This run uses the IHP SG13G2 PDK with a modified .lib file. The gates' delay, capacitance and power values were changed, so the results differ from those of the original IHP SG13G2. The other PDK files (.lef, .gds, wire RC) are unchanged.

--- src/rtl/processador_n.sv ---
// processador_n: accumulator CPU with a five-state multicycle control path, a synchronous
// program ROM port, a synchronous data RAM port and simple switch/display style I/O.
module processador_n #(
    parameter int DW   = 8,
    parameter int NREG = 4,
    parameter int PAW  = 8,
    parameter int DAW  = 8
) (
    input  logic           clk,
    input  logic           rst,
    input  logic           en,
    output logic [PAW-1:0] prog_addr,
    input  logic [15:0]    prog_data,
    output logic [DAW-1:0] mem_addr,
    output logic [DW-1:0]  mem_wdata,
    output logic           mem_we,
    input  logic [DW-1:0]  mem_rdata,
    input  logic [DW-1:0]  stdin,
    output logic [DW-1:0]  stdout,
    output logic [DW-1:0]  acc_out,
    output logic [PAW-1:0] pc_out,
    output logic           flag_c,
    output logic           flag_z,
    output logic           halted
);

    typedef enum logic [2:0] {
        ST_FETCH  = 3'd0,
        ST_DECODE = 3'd1,
        ST_EXEC   = 3'd2,
        ST_MEM_R  = 3'd3,
        ST_HALT   = 3'd4
    } state_t;

    typedef enum logic [3:0] {
        OP_NOP   = 4'd0,
        OP_ADD   = 4'd1,
        OP_SUB   = 4'd2,
        OP_AND   = 4'd3,
        OP_OR    = 4'd4,
        OP_NOT   = 4'd5,
        OP_XOR   = 4'd6,
        OP_CLEAR = 4'd7,
        OP_MOVE  = 4'd8,
        OP_LOAD  = 4'd9,
        OP_STORE = 4'd10,
        OP_PRINT = 4'd11,
        OP_JMP   = 4'd12,
        OP_JZ    = 4'd13,
        OP_IN    = 4'd14,
        OP_HALT  = 4'd15
    } opcode_t;

    // Widened add/subtract: the top bit is the carry-out or the unsigned borrow.
    function automatic logic [DW:0] add_wide(input logic [DW-1:0] a, input logic [DW-1:0] b);
        return {1'b0, a} + {1'b0, b};
    endfunction

    function automatic logic [DW:0] sub_wide(input logic [DW-1:0] a, input logic [DW-1:0] b);
        return {1'b0, a} - {1'b0, b};
    endfunction

    state_t         state_r;
    state_t         state_nxt_s;
    logic [PAW-1:0] pc_r;
    logic [PAW-1:0] pc_nxt_s;
    logic [PAW-1:0] jmp_tgt_s;
    logic [DW-1:0]  acc_r;
    logic [DW-1:0]  regs_r [NREG];
    logic [15:0]    ir_r;
    logic [DW-1:0]  stdout_r;
    logic           flag_c_r;
    logic           flag_z_r;
    logic           halted_r;

    opcode_t        op_s;
    logic [3:0]     ridx_s;
    logic [DW-1:0]  imm_s;
    logic [DW-1:0]  reg_rd_s;
    logic [DW-1:0]  alu_src_s;
    logic [DW-1:0]  data_src_s;
    logic [DW:0]    alu_res_s;
    logic           is_alu_s;
    logic           exec_s;
    logic           dest_we_s;
    logic [DW-1:0]  dest_val_s;

    assign op_s      = opcode_t'(ir_r[15:12]);
    assign ridx_s    = ir_r[11:8];
    assign imm_s     = DW'(ir_r[7:0]);
    assign jmp_tgt_s = PAW'(ir_r[7:0]);
    assign exec_s    = (state_r == ST_EXEC);
    assign is_alu_s  = (op_s inside {OP_ADD, OP_SUB, OP_AND, OP_OR, OP_NOT, OP_XOR});

    // Register file read port; indices above NREG read as zero.
    always_comb begin
        reg_rd_s = {DW{1'b0}};
        for (int i = 0; i < NREG; i++) begin
            reg_rd_s = (ridx_s == 4'(i + 1)) ? regs_r[i] : reg_rd_s;
        end
    end

    // Index 0 means the immediate for ALU sources, but the accumulator for STORE/PRINT.
    assign alu_src_s  = (ridx_s == 4'd0) ? imm_s : reg_rd_s;
    assign data_src_s = (ridx_s == 4'd0) ? acc_r : reg_rd_s;

    // ALU result with carry/borrow in the extra top bit.
    always_comb begin
        alu_res_s = {(DW + 1){1'b0}};
        case (op_s)
            OP_ADD:  alu_res_s = add_wide(acc_r, alu_src_s);
            OP_SUB:  alu_res_s = sub_wide(acc_r, alu_src_s);
            OP_AND:  alu_res_s = {1'b0, acc_r & alu_src_s};
            OP_OR:   alu_res_s = {1'b0, acc_r | alu_src_s};
            OP_NOT:  alu_res_s = {1'b0, ~alu_src_s};
            OP_XOR:  alu_res_s = {1'b0, acc_r ^ alu_src_s};
            default: alu_res_s = {(DW + 1){1'b0}};
        endcase
    end

    // Destination write selection for CLEAR/MOVE/IN in EXEC and for LOAD completion.
    always_comb begin
        dest_we_s  = 1'b0;
        dest_val_s = {DW{1'b0}};
        if (exec_s) begin
            case (op_s)
                OP_CLEAR: begin
                    dest_we_s  = 1'b1;
                    dest_val_s = {DW{1'b0}};
                end
                OP_MOVE: begin
                    dest_we_s  = 1'b1;
                    dest_val_s = imm_s;
                end
                OP_IN: begin
                    dest_we_s  = 1'b1;
                    dest_val_s = stdin;
                end
                default: begin
                    dest_we_s  = 1'b0;
                    dest_val_s = {DW{1'b0}};
                end
            endcase
        end else if (state_r == ST_MEM_R) begin
            dest_we_s  = 1'b1;
            dest_val_s = mem_rdata;
        end else begin
            dest_we_s  = 1'b0;
            dest_val_s = {DW{1'b0}};
        end
    end

    // Program counter successor for the instruction in EXEC.
    always_comb begin
        pc_nxt_s = pc_r + PAW'(1'b1);
        case (op_s)
            OP_JMP:  pc_nxt_s = jmp_tgt_s;
            OP_JZ:   pc_nxt_s = flag_z_r ? jmp_tgt_s : (pc_r + PAW'(1'b1));
            OP_HALT: pc_nxt_s = pc_r;
            default: pc_nxt_s = pc_r + PAW'(1'b1);
        endcase
    end

    // Control FSM next state; en only gates the exit from FETCH.
    always_comb begin
        state_nxt_s = state_r;
        case (state_r)
            ST_FETCH:  state_nxt_s = en ? ST_DECODE : ST_FETCH;
            ST_DECODE: state_nxt_s = ST_EXEC;
            ST_EXEC: begin
                if (op_s == OP_LOAD) begin
                    state_nxt_s = ST_MEM_R;
                end else if (op_s == OP_HALT) begin
                    state_nxt_s = ST_HALT;
                end else begin
                    state_nxt_s = ST_FETCH;
                end
            end
            ST_MEM_R:  state_nxt_s = ST_FETCH;
            ST_HALT:   state_nxt_s = ST_HALT;
            default:   state_nxt_s = ST_FETCH;
        endcase
    end

    // Control FSM state register.
    always_ff @(posedge clk or negedge rst) begin
        if (!rst) begin
            state_r <= ST_FETCH;
        end else begin
            state_r <= state_nxt_s;
        end
    end

    // Instruction register and program counter.
    always_ff @(posedge clk or negedge rst) begin
        if (!rst) begin
            ir_r <= 16'h0000;
            pc_r <= {PAW{1'b0}};
        end else begin
            if (state_r == ST_DECODE) begin
                ir_r <= prog_data;
            end
            if (exec_s) begin
                pc_r <= pc_nxt_s;
            end
        end
    end

    // Accumulator and flags; only ALU opcodes touch the flags.
    always_ff @(posedge clk or negedge rst) begin
        if (!rst) begin
            acc_r    <= {DW{1'b0}};
            flag_c_r <= 1'b0;
            flag_z_r <= 1'b0;
        end else begin
            if (exec_s && is_alu_s) begin
                acc_r    <= alu_res_s[DW-1:0];
                flag_c_r <= alu_res_s[DW];
                flag_z_r <= (alu_res_s[DW-1:0] == {DW{1'b0}});
            end else if (dest_we_s && (ridx_s == 4'd0)) begin
                acc_r <= dest_val_s;
            end
        end
    end

    // General registers; writes to indices above NREG fall through untouched.
    always_ff @(posedge clk or negedge rst) begin
        if (!rst) begin
            for (int i = 0; i < NREG; i++) begin
                regs_r[i] <= {DW{1'b0}};
            end
        end else begin
            for (int i = 0; i < NREG; i++) begin
                if (dest_we_s && (ridx_s == 4'(i + 1))) begin
                    regs_r[i] <= dest_val_s;
                end
            end
        end
    end

    // Display latch and halt indicator.
    always_ff @(posedge clk or negedge rst) begin
        if (!rst) begin
            stdout_r <= {DW{1'b0}};
            halted_r <= 1'b0;
        end else begin
            if (exec_s && (op_s == OP_PRINT)) begin
                stdout_r <= data_src_s;
            end
            if (exec_s && (op_s == OP_HALT)) begin
                halted_r <= 1'b1;
            end
        end
    end

    // Data RAM port, decoded from the state so reset clears it immediately.
    always_comb begin
        mem_addr  = {DAW{1'b0}};
        mem_wdata = {DW{1'b0}};
        mem_we    = 1'b0;
        if (exec_s && (op_s == OP_STORE)) begin
            mem_addr  = DAW'(ir_r[7:0]);
            mem_wdata = data_src_s;
            mem_we    = 1'b1;
        end else if ((exec_s || (state_r == ST_MEM_R)) && (op_s == OP_LOAD)) begin
            mem_addr  = DAW'(ir_r[7:0]);
            mem_wdata = {DW{1'b0}};
            mem_we    = 1'b0;
        end else begin
            mem_addr  = {DAW{1'b0}};
            mem_wdata = {DW{1'b0}};
            mem_we    = 1'b0;
        end
    end

    assign prog_addr = pc_r;
    assign pc_out    = pc_r;
    assign acc_out   = acc_r;
    assign stdout    = stdout_r;
    assign flag_c    = flag_c_r;
    assign flag_z    = flag_z_r;
    assign halted    = halted_r;

endmodule

--- config.mk ---
export PLATFORM = ihp-sg13g2
export DESIGN_NAME = processador_n
export DESIGN_NICKNAME = d
export VERILOG_FILES = /design/src/rtl/processador_n.sv
export SDC_FILE = /design/constraint.sdc
export NUM_CORES = 1
export LEC_CHECK = 0
export BUFFER_PORTS_ARGS = -buffer_cell sg13g2_buf_2
export CORE_MARGIN = 20
export CORE_UTILIZATION = 60
export CTS_BUF_LIST = sg13g2_buf_4
export CTS_CLUSTER_SIZE = 8
export DETAILED_ROUTE_END_ITERATION = 6
export LIB_FILES = /design/modified/sg13g2_stdcell_typ_1p20V_25C.lib
export PLACE_DENSITY_LB_ADDON = 0.3
export SLEW_MARGIN = 40
export SYNTH_ARGS = -nofsm -noshare
export SYNTH_HDL_FRONTEND = slang
export SYNTH_SLANG_ARGS = --single-unit
--- constraint.sdc ---
create_clock -name clk -period 2.8 [get_ports clk]
set_input_delay 0.42 -clock clk [delete_from_list [all_inputs] [get_ports clk]]
set_output_delay 0.42 -clock clk [all_outputs]
set_load 0.03 [all_outputs]
--- ihp-sg13g2_excerpts/config.mk ---
# From ihp-sg13g2/config.mk (excerpt)
# The design's config.mk overrides what is set with ?=.
export DONT_USE_CELLS += \
sg13g2_lgcp_1 \
sg13g2_sighold \
sg13g2_slgcp_1 \
sg13g2_dfrbp_2
export MIN_ROUTING_LAYER    ?= Metal2
export MAX_ROUTING_LAYER    ?= Metal5
--- ihp-sg13g2_excerpts/tech.lef ---
# From ihp-sg13g2/lef/sg13g2_tech.lef (excerpt)
LAYER Metal1
  TYPE ROUTING ;
  DIRECTION HORIZONTAL ;
  PITCH 0.42 ;
  WIDTH 0.16 ;
END Metal1
LAYER Metal2
  TYPE ROUTING ;
  DIRECTION VERTICAL ;
  PITCH 0.48 ;
  WIDTH 0.20 ;
END Metal2
LAYER Metal3
  TYPE ROUTING ;
  DIRECTION HORIZONTAL ;
  PITCH 0.42 ;
  WIDTH 0.20 ;
END Metal3
LAYER Metal4
  TYPE ROUTING ;
  DIRECTION VERTICAL ;
  PITCH 0.48 ;
  WIDTH 0.20 ;
END Metal4
LAYER Metal5
  TYPE ROUTING ;
  DIRECTION HORIZONTAL ;
  PITCH 0.42 ;
  WIDTH 0.20 ;
END Metal5
# From ihp-sg13g2/lef/sg13g2_stdcell.lef (excerpt)
SITE CoreSite
  CLASS CORE ;
  SIZE 0.48 BY 3.78 ;
END CoreSite
--- ihp-sg13g2_excerpts/setRC.tcl ---
# From ihp-sg13g2/setRC.tcl (excerpt)
# Resistance in kohm and capacitance in pF, per um of wire. Final timing uses extracted values instead.
set_layer_rc -layer Metal2 -resistance 2.53519E-03 -capacitance 1.69121E-04
set_layer_rc -layer Metal3 -resistance 1.54329E-03 -capacitance 1.82832E-04
set_layer_rc -layer Metal4 -resistance 6.31424E-04 -capacitance 1.66454E-04
set_layer_rc -layer Metal5 -resistance 6.84051E-04 -capacitance 8.57431E-05
set_wire_rc -signal -resistance 2.07259E-03 -capacitance 1.73072E-04
set_wire_rc -clock -resistance 2.48603E-03 -capacitance 1.44812E-04
--- ihp-sg13g2_excerpts/modified/cells.lib ---
/* modified .lib (not the original values) */
/* Excerpt of the modified library that the flow read. Cells: for some kinds of gate, the type with
   the most instances after synthesis (run 1). Some cells of the worst setup path after layout (run
   1) are included. Delay tables are given for some arcs of that path, cut to the rows and columns
   near its slews and loads. Where several tables fit an arc's edges, the slowest sets its delay;
   tables that set no delay on this path are left out. Further tables are examples, with their first
   few index points only. Everything else is left out. */
/* /design/modified/sg13g2_stdcell_typ_1p20V_25C.lib (modified) */
library (sg13g2_stdcell_typ_1p20V_25C) {
  delay_model : table_lookup;
  capacitive_load_unit (1,pf);
  leakage_power_unit : "1pW";
  time_unit : "1ns";
  voltage_unit : "1V";
  input_threshold_pct_fall : 50;
  input_threshold_pct_rise : 50;
  nom_voltage : 1.2;
  output_threshold_pct_fall : 50;
  output_threshold_pct_rise : 50;
  slew_lower_threshold_pct_fall : 20;
  slew_lower_threshold_pct_rise : 20;
  slew_upper_threshold_pct_fall : 80;
  slew_upper_threshold_pct_rise : 80;
  power_lut_template (POWER_7x7ds1) {
    variable_1 : input_transition_time;
    variable_2 : total_output_net_capacitance;
  }
  lu_table_template (TIMING_DELAY_7x7ds1) {
    variable_1 : input_net_transition;
    variable_2 : total_output_net_capacitance;
  }
  power_lut_template (passive_POWER_7x1ds1) {
    variable_1 : input_transition_time;
  }
  cell (sg13g2_a21o_1) {
    area : 12.7008;
    pin (X) {
      direction : "output";
      function : "((A1*A2)+B1)";
      timing () {
        related_pin : "A2";
        timing_sense : positive_unate;
        timing_type : combinational;
        when : "!B1";
        cell_rise (TIMING_DELAY_7x7ds1) {
          index_1 ("0.0186, 0.0966, 0.174");
          index_2 ("0.001, 0.0234");
          values ( \
            "0.055896, 0.102483", \
            "0.0778213, 0.124689", \
            "0.0938329, 0.141423" \
          );
        }
      }
    }
    pin (A1) {
      direction : "input";
      capacitance : 0.00266323;
      rise_capacitance : 0.00265578;
      fall_capacitance : 0.00267069;
    }
    pin (A2) {
      direction : "input";
      capacitance : 0.00275119;
      rise_capacitance : 0.00279436;
      fall_capacitance : 0.00270801;
    }
    pin (B1) {
      direction : "input";
      capacitance : 0.002579;
      rise_capacitance : 0.00264204;
      fall_capacitance : 0.00251596;
    }
  }
  cell (sg13g2_a21oi_1) {
    area : 9.072;
    cell_leakage_power : 159.123;
    pin (Y) {
      direction : "output";
      function : "!((A1*A2)+B1)";
      internal_power () {
        related_pin : "B1";
        rise_power (POWER_7x7ds1) {
          index_1 ("0.0186, 0.0966, 0.174");
          index_2 ("0.001, 0.0234");
          values ( \
            "0.0015213, 0.00182483", \
            "0.00148097, 0.00165601", \
            "0.00158544, 0.00160408" \
          );
        }
      }
    }
    pin (A1) {
      direction : "input";
      capacitance : 0.00295364;
      rise_capacitance : 0.0029262;
      fall_capacitance : 0.00298108;
    }
    pin (A2) {
      direction : "input";
      capacitance : 0.0029885;
      rise_capacitance : 0.0030339;
      fall_capacitance : 0.0029431;
    }
    pin (B1) {
      direction : "input";
      capacitance : 0.00282072;
      rise_capacitance : 0.00288982;
      fall_capacitance : 0.00275163;
    }
  }
  cell (sg13g2_and2_1) {
    area : 9.072;
    cell_leakage_power : 132.106;
    pin (X) {
      direction : "output";
      function : "(A*B)";
      timing () {
        related_pin : "A";
        timing_sense : positive_unate;
        timing_type : combinational;
        cell_rise (TIMING_DELAY_7x7ds1) {
          index_1 ("0.0186, 0.0966, 0.174");
          index_2 ("0.001, 0.0234, 0.039");
          values ( \
            "0.0543639, 0.110767, 0.146604", \
            "0.0807595, 0.137961, 0.173735", \
            "0.098081, 0.15596, 0.191919" \
          );
        }
      }
    }
    pin (A) {
      direction : "input";
      capacitance : 0.00195777;
      rise_capacitance : 0.00195916;
      fall_capacitance : 0.00195637;
    }
    pin (B) {
      direction : "input";
      capacitance : 0.00195281;
      rise_capacitance : 0.00199391;
      fall_capacitance : 0.00191171;
    }
  }
  cell (sg13g2_buf_1) {
    area : 7.2576;
    cell_leakage_power : 101.492;
    pin (X) {
      direction : "output";
      function : "A";
      timing () {
        related_pin : "A";
        timing_sense : positive_unate;
        timing_type : combinational;
        cell_fall (TIMING_DELAY_7x7ds1) {
          index_1 ("0.174, 0.3294");
          index_2 ("0.0234, 0.039");
          values ( \
            "0.196157, 0.238226", \
            "0.233507, 0.275462" \
          );
        }
      }
    }
    pin (A) {
      direction : "input";
      capacitance : 0.00226339;
      rise_capacitance : 0.00229273;
      fall_capacitance : 0.00223405;
    }
  }
  cell (sg13g2_dfrbpq_1) {
    area : 48.9888;
    cell_leakage_power : 612.619;
    pin (Q) {
      direction : "output";
      function : "IQ";
      timing () {
        related_pin : "CLK";
        timing_sense : non_unate;
        timing_type : rising_edge;
        cell_rise (TIMING_DELAY_7x7ds1) {
          index_1 ("0.0186, 0.0966");
          index_2 ("0.0234, 0.039, 0.0648");
          values ( \
            "0.212694, 0.254277, 0.323272", \
            "0.249314, 0.291009, 0.35966" \
          );
        }
      }
    }
    pin (CLK) {
      direction : "input";
      capacitance : 0.00293586;
      rise_capacitance : 0.00314751;
      fall_capacitance : 0.00268893;
      internal_power () {
        rise_power (passive_POWER_7x1ds1) {
          index_1 ("0.0186, 0.0966, 0.174");
          values ( \
            "0.0101631, 0.00980766, 0.00983195" \
          );
        }
      }
    }
    pin (D) {
      direction : "input";
      capacitance : 0.0015048;
      rise_capacitance : 0.0014941;
      fall_capacitance : 0.0015155;
    }
    pin (RESET_B) {
      direction : "input";
      capacitance : 0.00539186;
      rise_capacitance : 0.00540239;
      fall_capacitance : 0.00538308;
    }
    ff (IQ,IQN) {
      clear : "RESET_B'";
      clocked_on : "CLK";
      next_state : "D";
    }
  }
  cell (sg13g2_inv_1) {
    area : 5.4432;
    cell_leakage_power : 88.2045;
    pin (Y) {
      direction : "output";
      function : "!(A)";
      timing () {
        related_pin : "A";
        timing_sense : negative_unate;
        timing_type : combinational;
        cell_rise (TIMING_DELAY_7x7ds1) {
          index_1 ("0.0186, 0.0966");
          index_2 ("0.001, 0.0234, 0.039");
          values ( \
            "0.0226212, 0.0933866, 0.140951", \
            "0.0438167, 0.140117, 0.189576" \
          );
        }
      }
    }
    pin (A) {
      direction : "input";
      capacitance : 0.00229396;
      rise_capacitance : 0.00233536;
      fall_capacitance : 0.00225257;
    }
  }
  cell (sg13g2_mux2_1) {
    area : 18.144;
    cell_leakage_power : 322.704;
    pin (X) {
      direction : "output";
      function : "(!S*A0)+(S*A1)";
      timing () {
        related_pin : "A0";
        timing_sense : positive_unate;
        timing_type : combinational;
        cell_rise (TIMING_DELAY_7x7ds1) {
          index_1 ("0.0186, 0.0966, 0.174");
          index_2 ("0.001, 0.0234");
          values ( \
            "0.055989, 0.106037", \
            "0.081157, 0.13144", \
            "0.0982836, 0.1492" \
          );
        }
      }
      internal_power () {
        related_pin : "S";
        rise_power (POWER_7x7ds1) {
          index_1 ("0.0186, 0.0966, 0.174");
          index_2 ("0.001, 0.0234, 0.039");
          values ( \
            "0.00553683, 0.005769, 0.00578577", \
            "0.00548111, 0.00570151, 0.00573713", \
            "0.00546208, 0.00563929, 0.00567686" \
          );
        }
      }
    }
    pin (A0) {
      direction : "input";
      capacitance : 0.00214102;
      rise_capacitance : 0.00217372;
      fall_capacitance : 0.00210832;
    }
    pin (A1) {
      direction : "input";
      capacitance : 0.00222115;
      rise_capacitance : 0.00225371;
      fall_capacitance : 0.00218859;
    }
    pin (S) {
      direction : "input";
      capacitance : 0.00388874;
      rise_capacitance : 0.00392437;
      fall_capacitance : 0.0038531;
    }
  }
  cell (sg13g2_nand2_1) {
    area : 7.2576;
    cell_leakage_power : 67.4338;
    pin (Y) {
      direction : "output";
      function : "!(A*B)";
    }
    pin (A) {
      direction : "input";
      capacitance : 0.00297251;
      rise_capacitance : 0.00301547;
      fall_capacitance : 0.00292955;
    }
    pin (B) {
      direction : "input";
      capacitance : 0.00306746;
      rise_capacitance : 0.00318891;
      fall_capacitance : 0.00294601;
    }
  }
  cell (sg13g2_nand4_1) {
    area : 10.8864;
    pin (Y) {
      direction : "output";
      function : "!(A*B*C*D)";
      timing () {
        related_pin : "D";
        timing_sense : negative_unate;
        timing_type : combinational;
        cell_rise (TIMING_DELAY_7x7ds1) {
          index_1 ("0.0966, 0.174");
          index_2 ("0.001, 0.0234, 0.039");
          values ( \
            "0.0729848, 0.155474, 0.203646", \
            "0.0945606, 0.194838, 0.247216" \
          );
        }
      }
    }
    pin (A) {
      direction : "input";
      capacitance : 0.00295716;
      rise_capacitance : 0.00298954;
      fall_capacitance : 0.00292477;
    }
    pin (B) {
      direction : "input";
      capacitance : 0.00310065;
      rise_capacitance : 0.00320019;
      fall_capacitance : 0.0030011;
    }
    pin (C) {
      direction : "input";
      capacitance : 0.00311994;
      rise_capacitance : 0.00323257;
      fall_capacitance : 0.00300731;
    }
    pin (D) {
      direction : "input";
      capacitance : 0.00308932;
      rise_capacitance : 0.00321491;
      fall_capacitance : 0.00296374;
    }
  }
  cell (sg13g2_nor2_1) {
    area : 7.2576;
    cell_leakage_power : 102.825;
    pin (Y) {
      direction : "output";
      function : "!(A+B)";
      timing () {
        related_pin : "A";
        timing_sense : negative_unate;
        timing_type : combinational;
        cell_rise (TIMING_DELAY_7x7ds1) {
          index_1 ("0.0186, 0.0966");
          index_2 ("0.001, 0.0234");
          values ( \
            "0.0478206, 0.197125", \
            "0.0747961, 0.232606" \
          );
        }
      }
    }
    pin (A) {
      direction : "input";
      capacitance : 0.0026758;
      rise_capacitance : 0.00265072;
      fall_capacitance : 0.00270088;
    }
    pin (B) {
      direction : "input";
      capacitance : 0.00256877;
      rise_capacitance : 0.00263364;
      fall_capacitance : 0.0025039;
    }
  }
  cell (sg13g2_o21ai_1) {
    area : 9.072;
    cell_leakage_power : 124.107;
    pin (Y) {
      direction : "output";
      function : "!((A1+A2)*B1)";
      timing () {
        related_pin : "A1";
        timing_sense : negative_unate;
        timing_type : combinational;
        cell_rise (TIMING_DELAY_7x7ds1) {
          index_1 ("0.174, 0.3294");
          index_2 ("0.001, 0.0234");
          values ( \
            "0.109329, 0.272414", \
            "0.134573, 0.32114" \
          );
        }
      }
    }
    pin (A1) {
      direction : "input";
      capacitance : 0.00374242;
      rise_capacitance : 0.00384524;
      fall_capacitance : 0.0036396;
    }
    pin (A2) {
      direction : "input";
      capacitance : 0.00370807;
      rise_capacitance : 0.00391557;
      fall_capacitance : 0.00350056;
    }
    pin (B1) {
      direction : "input";
      capacitance : 0.00356269;
      rise_capacitance : 0.00366258;
      fall_capacitance : 0.0034628;
    }
  }
  cell (sg13g2_or2_1) {
    area : 9.072;
    cell_leakage_power : 102.257;
    pin (X) {
      direction : "output";
      function : "(A+B)";
      timing () {
        related_pin : "A";
        timing_sense : positive_unate;
        timing_type : combinational;
        cell_rise (TIMING_DELAY_7x7ds1) {
          index_1 ("0.0186, 0.0966");
          index_2 ("0.001, 0.0234");
          values ( \
            "0.038893, 0.0844153", \
            "0.064536, 0.110419" \
          );
        }
      }
    }
    pin (A) {
      direction : "input";
      capacitance : 0.00187625;
      rise_capacitance : 0.00186907;
      fall_capacitance : 0.00188342;
    }
    pin (B) {
      direction : "input";
      capacitance : 0.00174581;
      rise_capacitance : 0.00178521;
      fall_capacitance : 0.00170641;
    }
  }
  cell (sg13g2_xnor2_1) {
    area : 14.5152;
    cell_leakage_power : 161.657;
    pin (Y) {
      direction : "output";
      function : "!(A^B)";
      timing () {
        related_pin : "B";
        timing_sense : non_unate;
        timing_type : combinational;
        cell_fall (TIMING_DELAY_7x7ds1) {
          index_1 ("0.174, 0.3294");
          index_2 ("0.001, 0.0234");
          values ( \
            "0.0841561, 0.206729", \
            "0.104739, 0.258589" \
          );
        }
      }
    }
    pin (A) {
      direction : "input";
      capacitance : 0.00579044;
      rise_capacitance : 0.00582463;
      fall_capacitance : 0.00575626;
    }
    pin (B) {
      direction : "input";
      capacitance : 0.00524096;
      rise_capacitance : 0.0052629;
      fall_capacitance : 0.00521902;
    }
  }
}
Results with the modified .lib:
# The excerpt's cells in the synthesized netlist (run 1)
# synth_cell_usage
lib_cell	count	area_um2
dfrbpq_1	78	3821.1
mux2_1	63	1143.1
nor2_1	57	413.7
a21oi_1	53	480.8
buf_1	50	362.9
nand2_1	47	341.1
o21ai_1	40	362.9
nand4_1	26	283.0
and2_1	23	208.7
inv_1	22	119.8
xnor2_1	20	290.3
a21o_1	18	228.6
or2_1	6	54.4
types not in the excerpt (23)	184	2100.0
total	687	10210.4

# Slew, load and delay along the final worst setup path (run 1)
# Loads are pin plus wire capacitance. Wire resistance can move a delay away from a plain table lookup.
# layout_path_start
path_type	register -> register
launch_clk_at_ns	0.3524
# layout_path_arcs
lib_cell	pins	edges	wire_delay_in_ns	input_transition_ns	load_pF	cell_delay_ns	t_out_ns
dfrbpq_1	CLK to Q	rise to rise	0.0000	0.0550	0.0381	0.2687	0.6211
buf_1	A to X	rise to rise	0.0007	0.1532	0.0419	0.2596	0.8814
nand3b_1	A_N to Y	rise to rise	0.0004	0.2114	0.0044	0.1370	1.0188
a21o_1	A1 to X	rise to rise	0.0000	0.0609	0.0234	0.1126	1.1314
nand3_1	A to Y	rise to fall	0.0005	0.0687	0.0237	0.2221	1.3540
o21ai_1	A1 to Y	fall to rise	0.0002	0.2319	0.0140	0.2185	1.5727
xnor2_1	B to Y	rise to fall	0.0001	0.1881	0.0176	0.1790	1.7518
a21oi_1	A2 to Y	fall to rise	0.0000	0.1313	0.0260	0.1631	1.9149
nand4_1	A to Y	rise to fall	0.0003	0.1562	0.0250	0.3325	2.2477
buf_1	A to X	fall to fall	0.0006	0.3263	0.0295	0.2490	2.4973
nand4_1	B to Y	fall to rise	0.0004	0.1201	0.0088	0.1017	2.5994
a21o_1	A2 to X	rise to rise	0.0002	0.1111	0.0045	0.0882	2.6877
nand4_1	B to Y	rise to fall	0.0000	0.0248	0.0048	0.1118	2.7996
nand4_1	D to Y	fall to rise	0.0000	0.1062	0.0027	0.0820	2.8816
# layout_path_end
arrival_ns	2.8816
required_time_ns	3.0446
setup_slack_ns	0.1630

Results with the modified .lib:
==> results.md, run 1 <==
- Status: finished, violations left
- Violations in the final reports: max-fanout violations
- CTS H-tree depth: 4
- Net count, final: 817
- Final cell utilization of the core: 0.681
- Number of I/O pins: 87
- Fraction of the yosys area taken by sequential cells: 0.374
- Placed Instance Area: 0.0108 mm²
- CTS clock-pin slew for the worst setup and hold paths: 60 ps
- Starting DRC count in detailed routing: 455
- Leakage dissipation: 426 nW
- Non-Filler Cell Area, Final: 0.0110 mm²
- Vias in the first global route: 5371
- Total via count in the routed design: 5656
- Number of hold violations in the final report: 0
- Worst Setup Path Type: reg -> reg
- Number of nets still failing antenna checks after routing: 0
- Number of buffers on the longest clock path: 2
- Leading cell type in the layout, fill and taps excluded: sg13g2_buf_2
- Max cap viols: 0
- Horiz. Die Dim: 170 µm
- Detailed-router iteration count before antenna repair: 5
- Count of endpoints failing setup in the final report: 0
- Flip-flop and latch count after synthesis: 78
- Combined global-route utilization of all metal layers: 0.113
- Area of all sequential standard cells: 0.00382 mm²
- Synth Instances: 687
- Share of final-layout standard cells stronger than drive strength 1: 0.151
- Setup repair after global routing missed its margin: no
- Post-synthesis instance area: 0.0102 mm²
- Setup tns final: 0 ps
- Type of the tightest min-delay check: in -> reg
- Synthesized area divided by synthesized cell count: 14.9 µm²
- Final global-route overflow total: 0
- Min Clock Period, post-route: 2640 ps
- Crit end category: register
- Max frequency: 379 MHz
- Total length of routed wires: 24.4 mm
- DRC: 0
- Die Span Y: 170 µm
- Required arrival time at the worst endpoint: 3040 ps
- Post-route clock period utilization: 0.942
- Critical path fanouts, max: 8
- Total clock buffers created by CTS: 17
- Number of max-fanout violations in the final report: 1
- Routability Congestion: 0.504
- Number of well taps: 0
- Final std cells w/o fill: 782
- Number of max-slew violations in the final report: 0
- Kind of launch point of the worst setup path: register
- Number of sinks handled by clock tree synthesis: 78
- Distinct cells, synth: 36
- Peak supply drop: 12.3 mV
- Effective utilization at floorplan: 0.629
- Setup Skew: 12.7 ps
- Wire length of the first global-routing pass: 37.2 mm
- Insertion delay of the later-clocked pin in the worst-skew pair: 360 ps
- Actual transition at the worst max-transition pin: 687 ps
- Wire length per cell after detailed routing: 31.2 µm
- Routed wl Metal3: 10.2 mm
- P per Cell Area: 441 mW/mm²
- Antenna violations before repair: 0
- TritonCTS clock tree: built
- Antenna Cells: 0
- Mean number of vias per cell: 7.23
- Worst EP arrival: 2880 ps
- IO Port Bufs: 86
- Maximum number of pins on one net before global-route repair: 17
- Worst max-slew margin expressed relative to the limit: 0.726
- Area of the die: 0.0291 mm²
- Filler Cell Count: 823
- Most frequent cells in the layout: sg13g2_buf_2 (87), sg13g2_dfrbpq_1 (78), sg13g2_mux2_1 (63)
- Area of the placeable core: 0.0162 mm²
- Total area of multi-input combinational cells: 0.00561 mm²
- Clock root buffer: sg13g2_buf_4
- Area Overhead vs Synth: 8.14%
- Syn Nets: 722
- Number of cell rows: 33
- Count of synthesis-stage warnings from yosys: 1
- Sum of routed wire segments on Metal2: 12.5 mm
- Metal4 wirelength from detailed routing: 1.58 mm
- Half-perimeter wire length of the detailed placement result: 19.2 mm
- Placed Cells: 761
cell usage after synthesis, drive strengths merged:
master	number	area (µm²)
a221oi	7	102
nor4	7	98.0
or2	6	54.4
and4	5	72.6
or4	3	43.5
mux2	63	1140
o21ai	40	363
or3	3	38.1
nor3	18	185
nand4	26	283
nor2b	12	112
nor2	57	414
dfrbpq	78	3820
inv	22	120
nand2b	14	127
buf	70	662
nand3b	17	216
a21oi	55	510
xor2	2	29.0
and2	23	209
nand3	37	336
and3	6	76.2
a21o	18	229
a22oi	28	304
nand2	50	374
xnor2	20	290
cell type report:
class / instances / area share
multi-input combinational: 517 / 0.508
sequential: 78 / 0.346
timing repair buffer: 146 / 0.110
clock buffer: 19 / 0.0250
inverter: 22 / 0.0108
cells by family (layout without fill, tap and decap cells):
family          Yosys count  count (layout)  share of synthesized area
compound gates          148             148                      0.148
simple gates            284             284                      0.258
xor+xnor                 22              22                     0.0313
flops                    78              78                      0.374
buf+inv                  92             187                     0.0766
mux                      63              63                      0.112
per-layer routing:
metal / up-vias / GRT usage / share of wire
Metal5: - / 0.000737 / 0.0027
Metal3: 302 / 0.169 / 0.42
Metal1: 2677 / - / -
Metal2: 2669 / 0.297 / 0.51
Metal4: 8 / 0.00127 / 0.065
path summary, 6_finish.rpt:
kind,startpoint,end,slack [ps],cells past startpoint
setup / recovery,ir_r[10],flag_c,160,13
hold / removal,prog_data[14],ir_r[14],230,2
setup reg to reg,ir_r[10],flag_c,160,13
hold reg to reg,halted,halted,260,1
max in group asynchronous,rst,regs_r[9],1660,4
min in group asynchronous,rst,regs_r[23],340,1
repair_timing:
item	CTS	global route
hold buffers	0	0
endpoints found under the setup margin	0	3
setup buffers	0	2
gates resized for setup	0	1
worst max-delay path: stages (launching register included):
cell             delay, ps
sg13g2_dfrbpq_1        270
sg13g2_buf_1           260
sg13g2_nand3b_1        140
sg13g2_a21o_1          110
sg13g2_nand3_1         220
sg13g2_o21ai_1         220
sg13g2_xnor2_1         180
sg13g2_a21oi_1         160
sg13g2_nand4_1         330
sg13g2_buf_1           250
sg13g2_nand4_1         100
sg13g2_a21o_1           90
sg13g2_nand4_1         110
sg13g2_nand4_1          80
power by group:
part,internal [W],switching [W],total (W)
clock network,0.000227,0.000278,0.000505
logic,0.000763,0.00152,0.00229
registers,0.00181,0.000265,0.00208
total,0.00280,0.00207,0.00487
metrics by stage:
stage / power [W] / hold WS [ps] / setup slack (ps)
after floorplan: 0.00373 / 256 / 860
after CTS: 0.00482 / 213 / 104
final: 0.00487 / 228 / 163
after detailed placement: 0.00432 / 242 / 135
after global routing: 0.00514 / 194 / 16.6
after global placement: 0.00423 / 238 / 298
state kept, by name (all words and copies together), names as in the netlist:
register  cells
regs_r       32
flag_z        1
flag_c        1
pc_out        8
halted        1
ir_r         16
acc_out       8
state_r       3
stdout        8
Power figures use the tool's default switching activity.
==> run 2: changes to the inputs <==
==> constraint.sdc (replaced) <==
create_clock -name clk -period 2.9 [get_ports clk]
set_input_delay 0.435 -clock clk [delete_from_list [all_inputs] [get_ports clk]]
set_output_delay 0.435 -clock clk [all_outputs]
set_load 0.03 [all_outputs]
Results with the modified .lib:
==> run 2 against run 1 <==
  * The run still ends with max-fanout violations unresolved
  * Count of clock-buffer cells in the layout unchanged
  * Global-route usage about the same
  * First-iteration DRC count increased by 5.7%
  * Final area about the same
  * Flip-flop and latch count unchanged
  * Register-to-register slack improved by 140 ps
  * Routed wire length decreased by 1.6%
  * Sequential share of layout area about the same
  * Utilization about the same
  * Final cell count decreased by 0.13%
  * Non-clock buffer count decreased by 1
  * Largest power group unchanged
==> results.md, run 2 (synthesis results as in run 1) <==
- Area of the die: 0.0291 mm² (unchanged)
- Final global-route overflow total: 0 (unchanged)
- Leading cell type in the layout, fill and taps excluded: sg13g2_buf_2 (unchanged)
- Number of well taps: 0 (unchanged)
- Layer with the highest usage: Metal2 (unchanged)
- Clock root buffer: sg13g2_buf_4 (unchanged)
- Detailed-router iteration count before antenna repair: 5 (unchanged)
- Post-route clock period utilization: 0.896 (was 0.942)
- Status: finished, violations left (unchanged)
- Actual transition at the worst max-transition pin: 608 ps (was 687 ps)
- CTS H-tree depth: 4 (unchanged)
- GR Metal3 Demand/Resource: 0.171 (was 0.169)
- Insertion delay of the later-clocked pin in the worst-skew pair: 360 ps (about the same)
- Most frequent cells in the layout: sg13g2_buf_2 (88), sg13g2_dfrbpq_1 (78), sg13g2_mux2_1 (63) (was sg13g2_buf_2 (87), sg13g2_dfrbpq_1 (78), sg13g2_mux2_1 (63))
- Worst EP arrival: 2840 ps (was 2880 ps)
- Number of I/O pins: 87 (unchanged)
- Half-perimeter wire length of the detailed placement result: 19.1 mm (was 19.2 mm)
- IO Port Bufs: 86 (unchanged)
- Type of the tightest min-delay check: in -> reg (unchanged)
- Number of nets still failing antenna checks after routing: 0 (unchanged)
- Setup Skew: 18.2 ps (was 12.7 ps)
- Combined global-route utilization of all metal layers: 0.113 (about the same)
- Max cap viols: 0 (unchanged)
- Flip-flop count of the largest register, all copies and words added: 32 (unchanged)
- Total clock buffers created by CTS: 17 (unchanged)
- Max frequency: 385 MHz (was 379 MHz)
- Kind of launch point of the worst setup path: register (unchanged)
- Effective utilization at floorplan: 0.629 (unchanged)
- Total via count in the routed design: 5623 (was 5656)
- Worst Setup Path Type: reg -> reg (unchanged)
- CTS clock-pin slew for the worst setup and hold paths: 70 ps (was 60 ps)
- # resized after CTS: 0 (unchanged)
- Wire length per cell after detailed routing: 30.7 µm (was 31.2 µm)
- Largest register by flop count: regs_r (unchanged)
- Total length of routed wires: 24.0 mm (was 24.4 mm)
- Required arrival time at the worst endpoint: 3140 ps (was 3040 ps)
- Net count, final: 816 (was 817)
- Area Overhead vs Synth: 8.08% (was 8.14%)
- Biggest regs: regs_r x32, ir_r x16 (unchanged)
- DRC: 0 (unchanged)
- Mean number of vias per cell: 7.20 (was 7.23)
- Number of sinks handled by clock tree synthesis: 78 (unchanged)
- Worst max-slew margin expressed relative to the limit: 0.758 (was 0.726)
- Metal2 Resource Use GR: 0.294 (was 0.297)
- Final cell utilization of the core: 0.680 (was 0.681)
- Number of max-slew violations in the final report: 0 (unchanged)
- Critical path fanouts, max: 8 (unchanged)
- Number of max-fanout violations in the final report: 1 (unchanged)
- Antenna violations before repair: 0 (unchanged)
- Leakage dissipation: 431 nW (was 426 nW)
- Number of buffers on the longest clock path: 2 (unchanged)
- Count of endpoints failing setup in the final report: 0 (unchanged)
- Wire length of the first global-routing pass: 36.9 mm (was 37.2 mm)
- Maximum number of pins on one net before global-route repair: 17 (unchanged)
- Crit end category: register (unchanged)
- TritonCTS clock tree: built (unchanged)
- Min Clock Period, post-route: 2600 ps (was 2640 ps)
- Setup repair after global routing missed its margin: no (unchanged)
- Setup tns final: 0 ps (unchanged)
- Starting DRC count in detailed routing: 481 (was 455)
- Routability Congestion: 0.516 (was 0.504)
- Horiz. Die Dim: 170 µm (unchanged)
- Antenna Cells: 0 (unchanged)
- Share of final-layout standard cells stronger than drive strength 1: 0.152 (was 0.151)
- Power Total: 0.00469 W (was 0.00487 W)
- Metal4 track demand over resource in global routing: 0.00127 (unchanged)
- Peak supply drop: 8.27 mV (was 12.3 mV)
- Number of cell rows: 33 (unchanged)
- Post-CTS setup buffer count: 0 (unchanged)
- Number of hold violations in the final report: 0 (unchanged)
- Hold bufs inserted after CTS: 0 (unchanged)
- Violations in the final reports: max-fanout violations (unchanged)
- P per Cell Area: 425 mW/mm² (was 441 mW/mm²)
- Vias in the first global route: 5306 (was 5371)
- Die Span Y: 170 µm (unchanged)
- Area of the placeable core: 0.0162 mm² (unchanged)
-- run 2: changes by cell type in the layout (fill, tap and decap cells not counted), sizes merged --
cell  before  now
buf      165  164
-- run 2: per-layer routing --
layer | vias up | part of all wire | routed length, µm
Metal5 | - | 0.00050 | 12
Metal4 | 4 | 0.072 | 1740
Metal3 | 311 | 0.43 | 10200
Metal2 | 2638 | 0.50 | 12000
Metal1 | 2670 | - | -
-- run 2: area by class of cell --
class                      count  area [µm²]
clock buffer                  19         276
fill                         796        5190
inverter                      22         120
multi-input combinational    517        5610
sequential                    78        3820
timing repair buffer         145        1210
-- run 2: power breakdown --
group	internal, W	switching, W
Combinational	0.000732	0.00144
Clock	0.000219	0.000276
Sequential	0.00175	0.000268
Total	0.00270	0.00199
-- run 2: path summary, 6_finish.rpt --
path | from | to | slack, ps | cells past startpoint
max in group asynchronous | rst | pc_out[4] | 1750 | 4
worst max-delay path | ir_r[9] | acc_out[7] | 300 | 13
worst min-delay path | prog_data[14] | ir_r[14] | 240 | 2
worst max register to register | ir_r[9] | acc_out[7] | 300 | 13
min in group asynchronous | rst | regs_r[21] | 500 | 2
worst min register to register | halted | halted | 260 | 1
-- run 2: worst max-delay path: stages, from the launching register on --
cell and delay [ps]:
sg13g2_dfrbpq_1 260, sg13g2_buf_1 190, sg13g2_mux2_1 130, sg13g2_nand3_1 70, sg13g2_nand3_1 270, sg13g2_buf_1 220, sg13g2_nor4_2 250, sg13g2_mux2_1 140
sg13g2_a221oi_1 50, sg13g2_nand4_1 60, sg13g2_nand4_1 440, sg13g2_o21ai_1 180, sg13g2_and4_1 170, sg13g2_o21ai_1 60
-- run 2: stage by stage --
step / area (µm²) / cells / worst slack [ps] / hold WS [ps]
2_1_floorplan: 10200 / 687 / 960 / 256
3_3_place_gp: 10800 / 762 / 545 / 240
3_5_place_dp: 10800 / 762 / 366 / 243
4_1_cts: 11000 / 781 / 352 / 230
5_1_grt: 11000 / 781 / 132 / 208
6_report: 11000 / 781 / 301 / 241
==> run 3: changes to the inputs <==
--- a/config.mk
+++ b/config.mk
@@ -6,6 +6,7 @@
 export NUM_CORES = 1
 export LEC_CHECK = 0
 export BUFFER_PORTS_ARGS = -buffer_cell sg13g2_buf_2
+export CORE_ASPECT_RATIO = 0.6
 export CORE_MARGIN = 20
 export CORE_UTILIZATION = 60
 export CTS_BUF_LIST = sg13g2_buf_4
@@ -13,6 +14,7 @@
 export DETAILED_ROUTE_END_ITERATION = 6
 export LIB_FILES = /design/modified/sg13g2_stdcell_typ_1p20V_25C.lib
 export PLACE_DENSITY_LB_ADDON = 0.3
+export REMOVE_ABC_BUFFERS = 1
 export SLEW_MARGIN = 40
 export SYNTH_ARGS = -nofsm -noshare
 export SYNTH_HDL_FRONTEND = slang
Results with the modified .lib:
==> run 3 against run 2 <==
  * Total power rose by 0.62%
  * Utilization is 1.2 points lower
  * Via count down 2.2%
  * Clock skew decreased by 7.7 ps
  * Combinational power up 3%
  * Count of clock-buffer cells in the layout stayed put
  * Fmax is 2.9% lower
  * Worst hold slack gained 3.8 ps
  * Global-route usage shrank 0.21 points
  * Die area increased by 1.2%
  * The run still ends with max-fanout violations unresolved
  * First-iteration DRC count decreased by 33%
==> results.md, run 3 (synthesis results as in run 1) <==
- Status: finished, violations left (unchanged)
- Violations in the final reports: max-fanout violations (unchanged)
- Most frequent cells in the layout: sg13g2_buf_2 (86), sg13g2_dfrbpq_1 (78), sg13g2_mux2_1 (63) (was sg13g2_buf_2 (88), sg13g2_dfrbpq_1 (78), sg13g2_mux2_1 (63))
- Post-CTS setup buffer count: 0 (unchanged)
- Number of I/O pins: 87 (unchanged)
- Max cap viols: 0 (unchanged)
- Total clock buffers created by CTS: 17 (unchanged)
- Area Overhead vs Synth: 8.05% (was 8.08%)
- Die Span Y: 141 µm (was 170 µm)
- Count of endpoints failing setup in the final report: 0 (unchanged)
- Starting DRC count in detailed routing: 320 (was 481)
- Number of max-fanout violations in the final report: 1 (unchanged)
- Area of the placeable core: 0.0165 mm² (was 0.0162 mm²)
- Total via count in the routed design: 5502 (was 5623)
- Final std cells w/o fill: 781 (unchanged)
- Placed Instance Area: 0.0108 mm² (about the same)
- Number of cell rows: 26 (was 33)
- Total area of multi-input combinational cells: 0.00561 mm² (unchanged)
- Min Clock Period, post-route: 2680 ps (was 2600 ps)
- Actual transition at the worst max-transition pin: 820 ps (was 608 ps)
- Net count, final: 816 (unchanged)
- Number of well taps: 0 (unchanged)
- Number of nets still failing antenna checks after routing: 0 (unchanged)
- Non-Filler Cell Area, Final: 0.0110 mm² (about the same)
- Routability Congestion: 0.546 (was 0.516)
- Detailed-router iteration count before antenna repair: 5 (unchanged)
- Hold bufs inserted after CTS: 0 (unchanged)
- Capture instance of the worst register-to-register path: flag_c (was acc_out[7])
- CTS clock-pin slew for the worst setup and hold paths: 50 ps (was 70 ps)
- Worst EP arrival: 2910 ps (was 2840 ps)
- Horiz. Die Dim: 208 µm (was 170 µm)
- Number of sinks handled by clock tree synthesis: 78 (unchanged)
- IO Port Bufs: 86 (unchanged)
- Worst hold stages: 2 (unchanged)
- Crit end category: register (unchanged)
- Critical path fanouts, max: 8 (unchanged)
- Setup repair after global routing missed its margin: no (unchanged)
- Final cell utilization of the core: 0.668 (was 0.680)
- Mean number of vias per cell: 7.04 (was 7.20)
- Maximum number of pins on one net before global-route repair: 17 (unchanged)
- Flip-flop count of the largest register, all copies and words added: 32 (unchanged)
- Wire length of the first global-routing pass: 37.4 mm (was 36.9 mm)
- Setup Skew: 10.5 ps (was 18.2 ps)
- DRC: 0 (unchanged)
- Required arrival time at the worst endpoint: 3130 ps (was 3140 ps)
- Half-perimeter wire length of the detailed placement result: 19.7 mm (was 19.1 mm)
- Peak supply drop: 5.25 mV (was 8.27 mV)
- Worst max-slew margin expressed relative to the limit: 0.673 (was 0.758)
- Number of max-slew violations in the final report: 0 (unchanged)
- Final global-route overflow total: 0 (unchanged)
- Vias in the first global route: 5557 (was 5306)
- CTS H-tree depth: 4 (unchanged)
- Setup tns final: 0 ps (unchanged)
- Worst-case hold path end point: ir_r[1] (was ir_r[14])
- Wire length per cell after detailed routing: 31.2 µm (was 30.7 µm)
- Biggest regs: regs_r x32, ir_r x16 (unchanged)
- Share of final-layout standard cells stronger than drive strength 1: 0.150 (was 0.152)
- P per Cell Area: 428 mW/mm² (was 425 mW/mm²)
- Area of the die: 0.0294 mm² (was 0.0291 mm²)
- TritonCTS clock tree: built (unchanged)
- Register-to-register setup slack: 220 ps (was 300 ps)
- Combined global-route utilization of all metal layers: 0.111 (was 0.113)
- Reg2Reg Launch Point: ir_r[9] (unchanged)
- Insertion delay of the later-clocked pin in the worst-skew pair: 360 ps (about the same)
- Filler Cell Count: 829 (was 796)
- Type of the tightest min-delay check: in -> reg (unchanged)
- Area of all sequential standard cells: 0.00382 mm² (unchanged)
- Leading cell type in the layout, fill and taps excluded: sg13g2_buf_2 (unchanged)
- Clock root buffer: sg13g2_buf_4 (unchanged)
- Max frequency: 374 MHz (was 385 MHz)
- Number of buffers on the longest clock path: 2 (unchanged)
- Antenna violations before repair: 0 (unchanged)
- Effective utilization at floorplan: 0.618 (was 0.629)
- Antenna Cells: 0 (unchanged)
- Hold path startpoint: prog_data[1] (was prog_data[14])
- Leakage dissipation: 447 nW (was 431 nW)
- Number of hold violations in the final report: 0 (unchanged)
- Largest register by flop count: regs_r (unchanged)
- Length in cells of the worst reg-to-reg path: 14 (was 13)
- # resized after CTS: 0 (unchanged)
- Kind of launch point of the worst setup path: register (unchanged)
- Total length of routed wires: 24.4 mm (was 24.0 mm)
- Placed Cells: 762 (unchanged)
- Post-route clock period utilization: 0.923 (was 0.896)
- Worst Setup Path Type: reg -> reg (unchanged)
[run 3: cell types whose count changed in the layout (fill, tap and decap cells not counted)]
| cell | previous run | this run |
|---|---|---|
| sg13g2_buf_1 | 57 | 59 |
| sg13g2_buf_2 | 88 | 86 |
[run 3: how the worst max path moves through the flow]
stage,end,slack [ps],start,depth (start not counted)
after floorplan,flag_c,320,ir_r[9],11
after global routing,flag_c,60,ir_r[9],14
after CTS,flag_z,310,ir_r[9],13
after global placement,flag_c,460,ir_r[9],14
after detailed placement,flag_z,330,ir_r[9],13
final,flag_c,220,ir_r[9],14
[run 3: power by group]
part,switching [W],total [W],internal [W]
clock,0.000250,0.000469,0.000219
sequential,0.000264,0.00202,0.00175
combinational,0.00150,0.00224,0.000739
[run 3: area by class of cell]
cell class	count	share of cell area
Clock buffer	19	0.0250
Multi-Input combinational cell	517	0.508
Timing Repair Buffer	145	0.110
Sequential cell	78	0.346
Inverter	22	0.0109
[run 3: per-layer routing]
layer   global-route usage  vias to the layer above  routed length, µm
Metal5             0.00543                        -                408
Metal1                   -                     2674                  -
Metal2               0.244                     2552              11300
Metal4             0.00230                       21               1020
Metal3               0.195                      255              11700
[run 3: worst max-delay path, cell delays in order (launching register included)]
cell and delay (ps):
sg13g2_dfrbpq_1 250, sg13g2_buf_1 190, sg13g2_buf_1 210, sg13g2_mux2_1 140, sg13g2_nand3_1 80, sg13g2_nand3_1 290, sg13g2_nor4_2 270, sg13g2_nand4_1 290
sg13g2_nand3_1 180, sg13g2_nand2_2 80, sg13g2_buf_1 180, sg13g2_nand3_1 120, sg13g2_a21oi_2 50, sg13g2_o21ai_1 90, sg13g2_nand4_1 120
[run 3: stage by stage]
stage / hold WS (ps) / worst slack (ps) / power [W]
2_1_floorplan: 256 / 317 / 0.00340
4_1_cts: 224 / 311 / 0.00467
3_3_place_gp: 246 / 464 / 0.00412
3_5_place_dp: 250 / 326 / 0.00420
5_1_grt: 204 / 58.2 / 0.00497
6_report: 245 / 224 / 0.00472
